==> config.mk <==
export PLATFORM = asap7
export DESIGN_NAME = im_loader
export DESIGN_NICKNAME = d
export VERILOG_FILES = /design/src/rtl/im_loader.sv
export SDC_FILE = /design/constraint.sdc
export NUM_CORES = 1
export LEC_CHECK = 0
export BUFFER_PORTS_ARGS = -buffer_cell BUFx2_ASAP7_75t_R
export CORE_AREA = 3 3 15.5 15.7
export CORNER = TC
export CTS_CLUSTER_SIZE = 28
export DETAILED_ROUTE_END_ITERATION = 8
export DIE_AREA = 0 0 18.5 18.7
export GPL_ROUTABILITY_DRIVEN = 0
export GPL_TIMING_DRIVEN = 0
export PLACE_DENSITY = 0.83
export SLEW_MARGIN = 30
export SYNTH_ARGS = -nofsm -noshare
export SYNTH_HDL_FRONTEND = slang
export SYNTH_SLANG_ARGS = --single-unit
==> constraint.sdc <==
# times in ps, capacitances in fF
create_clock -name CLK -period 480 [get_ports CLK]
set_input_delay 96 -clock CLK [delete_from_list [all_inputs] [get_ports CLK]]
set_output_delay 96 -clock CLK [all_outputs]
set_load 3 [all_outputs]
==> src/rtl/im_loader.sv <==
// Instruction memory loader: takes a byte stream (address, count, data words, checksum),
// writes big-endian words into the instruction memory and releases the CPU once the checksum is good.
module im_loader #(
  parameter int          ADDR_W    = 16,
  parameter int          DATA_W    = 32,
  parameter int unsigned MAX_WORDS = 32'h0000_FFFF
) (
  input  logic              CLK,
  input  logic              RST,
  input  logic              START,
  input  logic [7:0]        BYTE_IN,
  input  logic              BYTE_VLD,
  output logic              BYTE_RDY,
  output logic              IM_WE,
  output logic [ADDR_W-1:0] IM_ADDR,
  output logic [DATA_W-1:0] IM_WDATA,
  output logic              CPU_RST_F,
  output logic              BUSY,
  output logic              DONE,
  output logic              ERR
);

  // state    | meaning
  // IDLE     | waiting for START, CPU held in reset
  // ADDR_*   | receiving start word address
  // CNT_*    | receiving word count
  // DATA     | assembling a word, MSB first
  // WRITE    | one-cycle memory write of the assembled word
  // CHECK    | waiting for the checksum byte
  // DONE     | load good, CPU released
  // ERROR    | load aborted, CPU held in reset
  typedef enum logic [3:0] {
    S_IDLE, S_ADDR_HI, S_ADDR_LO, S_CNT_HI, S_CNT_LO,
    S_DATA, S_WRITE, S_CHECK, S_DONE, S_ERROR
  } state_t;

  state_t              state, state_nxt;
  logic [7:0]          hi_byte;
  logic [ADDR_W-1:0]   addr;
  logic [15:0]         cnt;
  logic [1:0]          idx;
  logic [7:0]          sum;
  logic [DATA_W-1:0]   word;
  logic                cpu_rst_f;
  logic                xfer;
  logic [7:0]          sum_nxt;
  logic [15:0]         cnt_in;

  assign xfer    = BYTE_VLD && BYTE_RDY;
  assign sum_nxt = sum + BYTE_IN;
  assign cnt_in  = {hi_byte, BYTE_IN};

  always_comb begin
    state_nxt = state;
    BYTE_RDY  = 1'b0;
    case (state)
      S_IDLE, S_DONE, S_ERROR: if (START) state_nxt = S_ADDR_HI;
      S_ADDR_HI: begin BYTE_RDY = 1'b1; if (xfer) state_nxt = S_ADDR_LO; end
      S_ADDR_LO: begin BYTE_RDY = 1'b1; if (xfer) state_nxt = S_CNT_HI; end
      S_CNT_HI:  begin BYTE_RDY = 1'b1; if (xfer) state_nxt = S_CNT_LO; end
      S_CNT_LO: begin
        BYTE_RDY = 1'b1;
        if (xfer) begin
          if (32'(cnt_in) > MAX_WORDS) state_nxt = S_ERROR;
          else if (cnt_in == 16'd0)    state_nxt = S_CHECK;
          else                         state_nxt = S_DATA;
        end
      end
      S_DATA: begin
        BYTE_RDY = 1'b1;
        if (xfer && idx == 2'd3) state_nxt = S_WRITE;
      end
      S_WRITE: state_nxt = (cnt == 16'd1) ? S_CHECK : S_DATA;
      S_CHECK: begin
        BYTE_RDY = 1'b1;
        if (xfer) state_nxt = (sum_nxt == 8'd0) ? S_DONE : S_ERROR;
      end
      default: state_nxt = S_IDLE;
    endcase
  end

  always_ff @(posedge CLK or posedge RST) begin
    if (RST) begin
      state     <= S_IDLE;
      hi_byte   <= '0;
      addr      <= '0;
      cnt       <= '0;
      idx       <= '0;
      sum       <= '0;
      word      <= '0;
      cpu_rst_f <= 1'b0;
    end else begin
      state     <= state_nxt;
      cpu_rst_f <= (state_nxt == S_DONE);
      if ((state == S_IDLE || state == S_DONE || state == S_ERROR) && START) begin
        sum <= '0;
        idx <= '0;
      end
      if (xfer) begin
        sum <= sum_nxt;
        case (state)
          S_ADDR_HI, S_CNT_HI: hi_byte <= BYTE_IN;
          S_ADDR_LO:           addr    <= ADDR_W'(cnt_in);
          S_CNT_LO:            cnt     <= cnt_in;
          S_DATA: begin
            word <= {word[DATA_W-9:0], BYTE_IN};
            idx  <= idx + 2'd1;
          end
          default: ;
        endcase
      end
      // address wraps naturally at the top of the word space
      if (state == S_WRITE) begin
        addr <= addr + 1'b1;
        cnt  <= cnt - 16'd1;
      end
    end
  end

  assign IM_WE     = (state == S_WRITE);
  assign IM_ADDR   = addr;
  assign IM_WDATA  = word;
  assign CPU_RST_F = cpu_rst_f;
  assign DONE      = (state == S_DONE);
  assign ERR       = (state == S_ERROR);
  assign BUSY      = !(state == S_IDLE || state == S_DONE || state == S_ERROR);

endmodule

# Word level (Yosys, flattened, before mapping)
# Cells that the tools add are included.
word_totals:
  register_bits: 87
  inputBits: 12
classes:
  add_sub_neg: 4
  eq_ne: 12
  n_mux: 23
  reduce_logical: 20
ops:
  columns: ["operator", "n"]
  rows:
  - ["16-bit two-way mux", 6]
  - ["4-bit one-hot mux with 8 select lines", 1]
  - ["4-bit two-way mux", 7]
  - ["16-bit by 1-bit adder with 16-bit output, second input constant", 1]
  - ["16-bit by 1-bit equality test with 1-bit output, second input constant", 1]
  - ["4-bit by 3-bit equality test with 1-bit output, second input constant", 4]
  - ["16-bit zero test", 1]
  - ["8-bit two-way mux", 2]
  - ["16-bit by 1-bit subtractor with 16-bit output, second input constant", 1]
  - ["4-bit equality test, second input constant", 3]
  - ["2-bit two-way mux", 5]
  - ["8-bit adder", 1]
  - ["4-bit by 2-bit equality test with 1-bit output, second input constant", 2]
  - ["8-bit zero test", 1]
  - ["2-bit AND reduction", 4]
  - ["2-bit nonzero test", 4]
  - ["6-bit OR reduction", 1]
  - ["4-bit by 1-bit equality test with 1-bit output, second input constant", 1]
  - ["4-bit zero test", 1]
  - ["1-bit logical AND", 3]
  - ["3-bit OR reduction", 1]
  - ["2-bit by 1-bit adder with 2-bit output, second input constant", 1]
  - ["2-bit equality test, second input constant", 1]
  - ["1-bit logical OR", 2]
  - ["other kinds (3)", 4]

# Longest topological paths before layout
# Gate-level depths: netlist of the first run.
depth:
  word_depth: 8
  depth_mapped: 10
  mapped_depth_nobuf: 10

# Worst setup path before layout of the first run
# Ideal clock, no wire load.
synth_path:
  path_type: "input-to-reg"
  start: "input port BYTE_IN[0]"
  end: "register state[0]"
  setup_time_ps: 8.5
  arrival_time_ps: 398.3
  t_required_ps: 471.5
  setup_slack_ps: 73.1
  stages: 10
  n_path_buf: 1
  cell_sequence: "BUFx2 NAND2x1 FAx1 XOR2x2 XNOR2x2 OR3x1 AO21x1 AND2x2 OR5x1 OA22x2"
synth_via:
  elab_chain_cells: 5
synth_rtl:
  columns: ["item", "line", "source"]
  rows:
  - ["from (decl)", "11", "input logic [7:0] BYTE_IN,"]
  - ["8-bit adder", "50", "assign sum_nxt = sum + BYTE_IN;"]
  - ["8-bit zero test", "76", "if (xfer) state_nxt = (sum_nxt == 8'd0) ? S_DONE : S_ERROR;"]
  - ["1-bit two-way mux", "76", null]
  - ["4-bit two-way mux", "76", null]
  - ["4-bit one-hot mux with 8 select lines", "56", "case (state)"]
  - ["net state_nxt[0]", "37", "state_t state, state_nxt;"]
  - ["to (signal assigned)", "93", "state <= state_nxt;"]
  - ["to (decl)", "37", null]
# The timed path passes the listed nets, and every way through them passes these cells.
# A chain may end at the register's enable or synchronous reset.

# Worst setup path in the final report of the first run
layout_path:
  start: "register state[3]"
  end: "output port IM_WE"
layout_via:
  elab_chain_cells: 1
layout_rtl:
  columns: ["item", "line", "source"]
  rows:
  - ["4-bit by 3-bit equality test with 1-bit output", "120", "assign IM_WE = (state == S_WRITE);"]
  - ["to (decl)", "14", "output logic IM_WE,"]
# No other way between the ends.

==> flow_summary_export.csv, run 1 <==
group,metric,value,unit
timing,finalSetupViolations,0,
drt,vias,6010,
synthesis,ys_ff_latch,87,
timing,clock_skew,4.96,ps
final_layout,utilization,0.594,
clock_network,hold_buffers,0,
timing,setup_slack,23.9,ps
place,hpwl,1390,µm
synthesis,synth_warnings,1,
timing,worstMarginPinSlew,71.5,ps
synthesis,syn_inst,588,
power_and_ir_drop,p_seq_frac,0.355,
synthesis,synth_fa_ha_area_frac,0.00426,
synthesis,synth_comb_area_leader,"compound AO/OA/AOI/OAI gates",
place,place_area,90.4,µm²
timing,rsz0062_at_grt,"false",
power_and_ir_drop,combPwrFrac,0.541,
power_and_ir_drop,p_sw_frac,0.416,
final_layout,instances_no_fill,841,
die,design.die.area,346,µm²
grt,grt_overflow,0,
die,rows,46,
run_status,status,"complete, no violations",
die,chipWidth,18.5,µm
setup_path,critPathMaxStageDelay,57,ps
setup_path,cp_slowest_cell,"DFFASRHQNx1",
synthesis,syn_area,78.7,µm²
setup_path,endpoint_kind,"output port",
grt,grt_use_total,0.0628,
timing,tns,0,ps
synthesis,synth_area_per_cell,0.134,µm²
power_and_ir_drop,netSwitchingPower,536,µW
setup_path,crit_type,"reg2out",
grt,m2_usage,0.136,
drt,ant_nets,0,
job,drv_cap,0,
hold_path,min_path_type,"in2async",
clock_network,path_clk_slew,25,ps
drt,dr_wl_m4,197,µm
setup_path,cp.required,384,ps
synthesis,synth.distinct_cells,39,
grt,grt.busiest_layer,"M2",
clock_network,postCtsSetupBuffers,0,
power_and_ir_drop,power_density,14000,nW/µm²
grt,grt_pass1_vias,5535,
timing,period_share,0.950,
setup_path,cp_cell_sequence,"BUFx2, NAND2x1, OR3x1, INVx1, BUFx3, BUFx3, BUFx2",
power_and_ir_drop,ir_drop,3180,µV
place,placed_cells,827,
timing,max_freq,2190,MHz
timing,slew_headroom,0.777,
final_layout,fin_area,92.1,µm²
synthesis,synthSimpleGateAreaFrac,0.188,
clock_network,cts_tree,"built",
drt,first_pass_iters,4,
setup_path,critPathLaunchType,"register",
power_and_ir_drop,intPower,751,µW
drt,vias_per_cell,7.15,
place,dp_slack,52.1,ps
clock_network,clock_latency,67,ps
drt,wl_m2,621,µm
synthesis,yosys.area_share.xor_xnor,0.0306,
clock_network,htree_levels,3,
setup_path,critPathTopFamily,"buffers and inverters",
setup_path,cp_max_fo,10,
grt,grt_pass1_wl,2850,µm
setup_path,arrival,360,ps
die,core,155,µm²
power_and_ir_drop,power.share.clock,0.103,
timing,hold_viol,0,
clock_network,cts_resized,0,
synthesis,ys_seq_area_frac,0.419,
timing,slew_viol_final,0,
final_layout,drive_above_1_share,0.311,
grt,use_m4,0.0188,
clock_network,clock_path_buffers,2,
die,io_pins,66,
synthesis,synthFlopType,"DFFASRHQNx1",
final_layout,final_net_count,759,
final_layout,area_growth,17.0,%
drt,m3_length,917,µm
power_and_ir_drop,p_leak,0.0627,µW
place,place.port_buffers,59,
drt,drtIter0Drc,174,
synthesis,synth-compound-area-share,0.273,
drt,wl_per_cell,2.15,µm
clock_network,cts_buffers,9,
setup_path,cp.buffers_inverters,5,
final_layout,diodes,0,
grt,grt_util_m3,0.131,
grt,grt_max_degree,45,
die,initial_core_util,0.508,
clock_network,cts_root_buf,"BUFx4",
drt,wirelength,1810,µm
drt,drc_errors,0,
clock_network,cts_sinks,87,
die,die_h,18.7,µm
timing,min_period,456,ps
synthesis,synth-async-reset-ratio,1.00,
==> cells by family after synthesis <==
family,after synthesis
AOI/OAI and AO/OA,194
and+or+nand+nor,163
buffers and inverters,126
DFF,87
xor gates and xnor gates,15
adders and majority gates,2
other,1
==> worst register-to-register path, stage by stage (launching register included) <==
cell and delay (ps):
DFFASRHQNx1 72, INVx1 28, NAND2x1 22, FAx1 27, XOR2x2 48, XNOR2x2 38, OR3x1 29, AO21x1 27
AND2x2 23, OR5x1 48, OA22x2 28
==> cells in the mapped netlist, types with 2 or more instances <==
library cell / n / share of area
AND2x2: 13 / 0.014
AND3x1: 24 / 0.027
AND4x1: 13 / 0.017
AO211x2: 2 / 0.0059
AO21x1: 59 / 0.066
AO222x2: 2 / 0.0044
AO22x1: 15 / 0.025
AO31x2: 2 / 0.0059
AO32x1: 5 / 0.0074
AOI21x1: 8 / 0.012
AOI22x1: 3 / 0.0056
BUFx2: 35 / 0.032
BUFx3: 2 / 0.0022
DFFASRHQNx1: 87 / 0.42
INVx1: 88 / 0.049
NAND2x1: 57 / 0.063
NOR2x1: 9 / 0.010
OA211x2: 10 / 0.015
OA21x2: 58 / 0.075
OA22x2: 2 / 0.0037
OA31x2: 2 / 0.0056
OAI21x1: 19 / 0.028
OAI22x1: 3 / 0.0056
OR2x2: 10 / 0.011
OR3x1: 22 / 0.024
OR4x1: 9 / 0.012
OR5x1: 4 / 0.0059
XNOR2x2: 11 / 0.022
XOR2x2: 4 / 0.0082
==> path summary, 6_finish.rpt <==
kind                                          from                      end  slack (ps)  cells past startpoint
worst max-delay path            state[3]$_DFF_PP0_                    IM_WE          24                      7
worst min register to register  cnt[8]$_DFFE_PP0P_       cnt[8]$_DFFE_PP0P_          59                      1
min in group CLK                cnt[8]$_DFFE_PP0P_       cnt[8]$_DFFE_PP0P_          59                      1
worst min-delay path                           RST       cnt[6]$_DFFE_PP0P_          52                      3
worst max register to register  sum[0]$_DFFE_PP0P_       state[0]$_DFF_PP0_          87                     10
max in group asynchronous                      RST  IM_WDATA[9]$_DFFE_PP0P_         392                      3
==> stage by stage <==
stage               hold WS (ps)  power, µW
finish                      52.4       1290
global route                50.2       1330
CTS                         53.6       1290
detailed placement          60.9       1160
global placement            59.4       1150
floorplan                   57.4       1010
==> state kept, by name, summed over array words and instances (netlist names) <==
signal	flops
IM_WDATA	32
IM_ADDR	16
cnt	16
hi_byte	8
sum	8
state	4
idx	2
CPU_RST_F	1
==> layer usage <==
metal,share of wire,up-vias
M6,0.0028,2
M5,0.035,8
M7,0.0017,-
M1,-,2229
M3,0.51,413
M2,0.34,3275
M4,0.11,83
==> cells in the final DEF (no fill, tap or decap), drive strengths merged <==
cell       count
BUF          110
INV           91
DFFASRHQN     87
TIEHI         87
AO21          59
OA21          58
NAND2         57
AND3          24
OR3           22
OAI21         19
AO22          16
AND2          13
AND4          13
XNOR2         11
OR2           10
OA211         10
OR4            9
NOR2           9
AOI21          8
AO32           5
XOR2           4
OR5            4
AOI22          3
OAI22          3
AO222          2
OA31           2
AO211          2
AO31           2
OA22           2
OA222          1
AOI221         1
AO221          1
MAJ            1
NOR3           1
AND5           1
FA             1
==> cell type report <==
cell class | instances | area [µm²]
tap | 92 | 2.68
multi-input combinational | 374 | 39.0
inverter | 89 | 3.95
clock inverter | 2 | 0.146
fill | 828 | 62.9
buffer | 37 | 2.74
clock buffer | 12 | 1.53
timing repair buffer | 61 | 5.18
tie | 87 | 3.81
sequential | 87 | 33.0
==> power by group through the flow <==
stage	Combinational (µW)	Sequential (µW)	Clock, µW
detailed placement	697	463	0
CTS	700	456	134
floorplan	567	448	0
global placement	684	461	0
global route	730	464	140
finish	697	457	133
Note: power is estimated with default switching activity, not from simulation.
==> run 2, diff against run 1 <==
==> constraint.sdc (replaced) <==
# times in ps, capacitances in fF
create_clock -name CLK -period 480 [get_ports CLK]
set_input_delay 144 -clock CLK [delete_from_list [all_inputs] [get_ports CLK]]
set_output_delay 144 -clock CLK [all_outputs]
set_load 3 [all_outputs]
==> run 2 against run 1 <==
Against the previous run:
- via count is 0.25% higher
- sequential share of layout area hardly changed
- core utilization hardly changed
- critical endpoint unchanged
- die area stayed put
- total power hardly changed
- clock skew hardly changed
- global-route usage hardly changed
- largest cell class unchanged
- non-clock buffer count is 1 lower
==> flow_summary_export.csv, run 2 (same netlist as run 1, synthesis figures left out) <==
group,metric,value,unit
setup_path,critPathLaunchType,"register",
final_layout,mostFrequentLayoutCell,"BUFx2",
timing,slew_viol_final,0,
clock_network,clock_latency,67,ps
final_layout,area_growth,16.9,%
final_layout,diodes,0,
grt,grt_pass1_vias,5533,
grt,grt_overflow,0,
final_layout,utilization,0.594,
timing,hold_viol,0,
clock_network,cts_tree,"built",
die,design.die.area,346,µm²
setup_path,crit_type,"reg2out",
clock_network,cts_sinks,87,
place,dp_slack,4.15,ps
final_layout,seqCellArea,33.0,µm²
grt,grt_pass1_wl,2850,µm
final_layout,multi_input_comb_area,39.1,µm²
power_and_ir_drop,total_power,1290,µW
power_and_ir_drop,ir_drop,3180,µV
die,io_pins,66,
die,rows,46,
drt,drc_errors,0,
die,core,155,µm²
run_status,status,"complete, no violations",
place,hpwl,1390,µm
timing,setup_slack,14.6,ps
timing,finalSetupViolations,0,
final_layout,nFillCells,828,
clock_network,path_clk_slew,25,ps
timing,min_period,465,ps
job,drv_cap,0,
drt,vias_per_cell,7.17,
setup_path,endpoint_kind,"output port",
setup_path,cp.required,336,ps
die,initial_core_util,0.508,
final_layout,final_net_count,758,
timing,rsz0062_at_grt,"false",
grt,grt_use_total,0.0627,
final_layout,layout_common_cells,"BUFx2 (93), DFFASRHQNx1 (87), TIEHIx1 (87)",
power_and_ir_drop,power_density,14000,nW/µm²
die,chipWidth,18.5,µm
setup_path,cp_max_fo,19,
clock_network,cts_buffers,9,
final_layout,largest_register_ff_count,32,
drt,wl_per_cell,2.15,µm
drt,first_pass_iters,4,
drt,ant_nets,0,
hold_path,min_path_type,"reg2reg",
final_layout,drive_above_1_share,0.313,
power_and_ir_drop,p_leak,0.0627,µW
setup_path,arrival,321,ps
clock_network,htree_levels,3,
drt,vias,6025,
place,place.port_buffers,59,
timing,clock_skew,4.98,ps
grt,grt_max_degree,45,
clock_network,cts_root_buf,"BUFx4",
timing,tns,0,ps
drt,wirelength,1810,µm
clock_network,clock_path_buffers,2,
die,die_h,18.7,µm
timing,period_share,0.970,
timing,slew_headroom,0.769,
timing,worstMarginPinSlew,73.8,ps
drt,drtIter0Drc,169,
clock_network,hold_buffers,0,
timing,holdWs,59.4,ps
timing,max_freq,2150,MHz
-- run 2: cell count changes in the layout (fill, tap and decap cells not counted), sizes merged --
| cell | delta |
|---|---|
| BUF | -1 |
-- run 2: worst paths after layout --
path | start | end | slack, ps | cells after the start
worst max-delay path | state[3]$_DFF_PP0_ | IM_WE | 15 | 6
worst min-delay path | cnt[8]$_DFFE_PP0P_ | cnt[8]$_DFFE_PP0P_ | 59 | 1
worst max register to register | sum[0]$_DFFE_PP0P_ | state[0]$_DFF_PP0_ | 85 | 10
worst min register to register | cnt[8]$_DFFE_PP0P_ | cnt[8]$_DFFE_PP0P_ | 59 | 1
max in group asynchronous | RST | sum[0]$_DFFE_PP0P_ | 346 | 3
min in group asynchronous | RST | cnt[6]$_DFFE_PP0P_ | 101 | 3
-- run 2: layout make-up --
cell class | count | area share
plain buffers | 36 | 0.0292
clock buffers | 12 | 0.0166
clock inverters | 2 | 0.00158
inverters | 89 | 0.0431
multi-input cells | 374 | 0.424
flip-flops and latches | 87 | 0.358
well taps | 92 | 0.0292
tie cells | 87 | 0.0413
repair buffers | 61 | 0.0562
-- run 2: stage by stage --
step,cells,area (µm²)
2_1_floorplan,674,82.5
3_3_place_gp,825,89.4
3_5_place_dp,827,90.4
4_1_cts,840,92.0
5_1_grt,840,92.0
6_report,840,92.0
-- run 2: timing repair --
action	4_1_cts	5_1_grt
setup buffers	0	0
gates resized for setup	3	1
endpoints found under the setup margin	1	1
-- run 2: report_power, final --
part           switching, µW  total [µW]  internal (µW)
registers               97.0         457            360
clock network           71.2         133           61.6
logic                    367         696            329
total                    536        1290            751
-- run 2: routing by layer --
layer | global-route usage | vias up | wire (µm)
M1 | - | 2227 | -
M2 | 0.136 | 3314 | 627
M3 | 0.131 | 408 | 916
M4 | 0.0188 | 72 | 197
M5 | 0.0177 | 2 | 64
M6 | 0 | 2 | 0
M7 | 0.000993 | - | 3
-- run 2: worst max-delay path, stage by stage (launching register included) --
cell and delay [ps]:
DFFASRHQNx1 57, BUFx2 32, NAND2x1 23, OR3x2 48, INVx2 20, BUFx4f 36
BUFx2 33
==> run 3, diff against run 2 <==
Settings changed: CORE_AREA 3 3 15.5 15.7 to 3 3 17.2 17.4, DIE_AREA 0 0 18.5 18.7 to 0 0 20.2 20.4, PLACE_DENSITY 0.83 to 0.7.
Clock period 480 ps to 460 ps, I/O delays scaled along.
==> run 3 against run 2 <==
Against the previous run:
- non-clock buffer count unchanged
- design area increased by 0.41%
- register-to-register slack got worse by 14 ps
- critical path type unchanged
==> flow_summary_export.csv, run 3 (same netlist as run 1, synthesis figures left out) <==
group,metric,value,unit
timing,tns,0,ps
timing,worstMarginPinSlew,74.4,ps
drt,wirelength,1830,µm
timing,hold_viol,0,
power_and_ir_drop,p_sw_frac,0.420,
setup_path,endpoint_kind,"output port",
grt,grt_use_total,0.0527,
clock_network,cts_resized,4,
final_layout,layout_common_cells,"BUFx2 (94), DFFASRHQNx1 (87), TIEHIx1 (87)",
setup_path,cp_max_fo,19,
run_status,status,"complete, no violations",
drt,vias_per_cell,6.95,
clock_network,path_clk_slew,25,ps
grt,grt_overflow,0,
clock_network,cts_tree,"built",
die,die_h,20.4,µm
drt,wl_per_cell,2.14,µm
timing,slew_viol_final,0,
clock_network,htree_levels,3,
clock_network,cts_root_buf,"BUFx4",
power_and_ir_drop,netSwitchingPower,557,µW
drt,drc_errors,0,
timing,slew_headroom,0.767,
die,chipWidth,20.2,µm
place,hpwl,1410,µm
drt,first_pass_iters,3,
clock_network,postCtsSetupBuffers,0,
place,dp_slack,-9.68,ps
final_layout,mostFrequentLayoutCell,"BUFx2",
final_layout,final_net_count,758,
clock_network,clock_path_buffers,2,
clock_network,clock_latency,66,ps
die,core,199,µm²
drt,dr_wl_m4,187,µm
die,initial_core_util,0.396,
power_and_ir_drop,intPower,770,µW
die,io_pins,66,
setup_path,critPathLaunchType,"register",
timing,period_share,0.962,
final_layout,diodes,0,
timing,holdWs,60.2,ps
power_and_ir_drop,combPwrFrac,0.546,
grt,grt_pass1_wl,2800,µm
drt,vias,5935,
power_and_ir_drop,p_seq_frac,0.358,
setup_path,crit_type,"reg2out",
grt,grt_pass1_vias,5203,
job,drv_cap,0,
power_and_ir_drop,power_density,14400,nW/µm²
final_layout,drive_above_1_share,0.315,
timing,setup_slack,17.7,ps
drt,drtIter0Drc,129,
place,place.port_buffers,59,
die,rows,52,
grt,grt_max_degree,42,
drt,m3_length,908,µm
final_layout,utilization,0.465,
clock_network,hold_buffers,0,
timing,max_freq,2260,MHz
clock_network,cts_sinks,87,
setup_path,arrival,304,ps
drt,wl_m2,673,µm
timing,finalSetupViolations,0,
drt,ant_nets,0,
power_and_ir_drop,power.share.clock,0.096,
die,design.die.area,412,µm²
final_layout,largest_register_ff_count,32,
power_and_ir_drop,ir_drop,2600,µV
power_and_ir_drop,p_leak,0.0628,µW
timing,clock_skew,4.19,ps
timing,min_period,442,ps
clock_network,cts_buffers,9,
final_layout,area_growth,17.4,%
setup_path,cp.required,322,ps
hold_path,min_path_type,"reg2reg",
timing,rsz0062_at_grt,"false",
[run 3: cell types whose count changed in the layout (fill, tap and decap cells not counted)]
cell	before	now
BUFx10	3	0
BUFx12f	0	1
BUFx2	93	94
BUFx4f	1	0
BUFx8	0	1
INVx3	2	3
INVx4	1	3
[run 3: layout make-up]
type | count | area (µm²)
clock buffer | 11 | 1.17
timing repair buffer | 61 | 5.18
multi-input combinational | 374 | 39.1
buffer | 36 | 2.83
tap | 104 | 3.03
fill | 1053 | 106
inverter | 89 | 3.97
sequential | 87 | 33.0
tie | 87 | 3.81
clock inverter | 5 | 0.394
[run 3: metrics by stage]
| step | instance area (µm²) | std cells | total power, µW |
|---|---|---|---|
| 2_1_floorplan | 82.5 | 674 | 1060 |
| 3_3_place_gp | 89.8 | 837 | 1200 |
| 3_5_place_dp | 90.7 | 839 | 1210 |
| 4_1_cts | 92.3 | 854 | 1340 |
| 5_1_grt | 92.4 | 854 | 1380 |
| 6_report | 92.4 | 854 | 1330 |
[run 3: path summary, 6_finish.rpt]
| check | cells past startpoint | slack, ps | startpoint | endpoint |
|---|---|---|---|---|
| min | 1 | 60 | sum[7]$_DFFE_PP0P_ | sum[7]$_DFFE_PP0P_ |
| min in group asynchronous | 2 | 71 | RST | IM_WDATA[30]$_DFFE_PP0P_ |
| max in group asynchronous | 3 | 320 | RST | sum[0]$_DFFE_PP0P_ |
| max | 6 | 18 | state[3]$_DFF_PP0_ | IM_WE |
| max reg2reg | 10 | 71 | sum[0]$_DFFE_PP0P_ | state[0]$_DFF_PP0_ |
| min reg2reg | 1 | 60 | sum[7]$_DFFE_PP0P_ | sum[7]$_DFFE_PP0P_ |
[run 3: layer usage]
metal  global-route usage  part of all wire
M2                  0.117              0.37
M3                  0.107              0.50
M4                 0.0175              0.10
M5                 0.0139             0.033
M6                      0                 0
M7                      0                 0
[run 3: critical path, stage by stage (launching register included)]
cell         delay, ps
DFFASRHQNx1         57
BUFx2               32
NAND2x1             22
OR3x2               47
INVx2               23
BUFx12f             27
BUFx2               26
[run 3: power groups by stage]
stage	Sequential (µW)	Combinational [µW]	Clock (µW)
finish	475	724	127
global route	483	763	137
CTS	475	731	130
detailed placement	482	728	0
global placement	482	723	0
floorplan	467	591	0
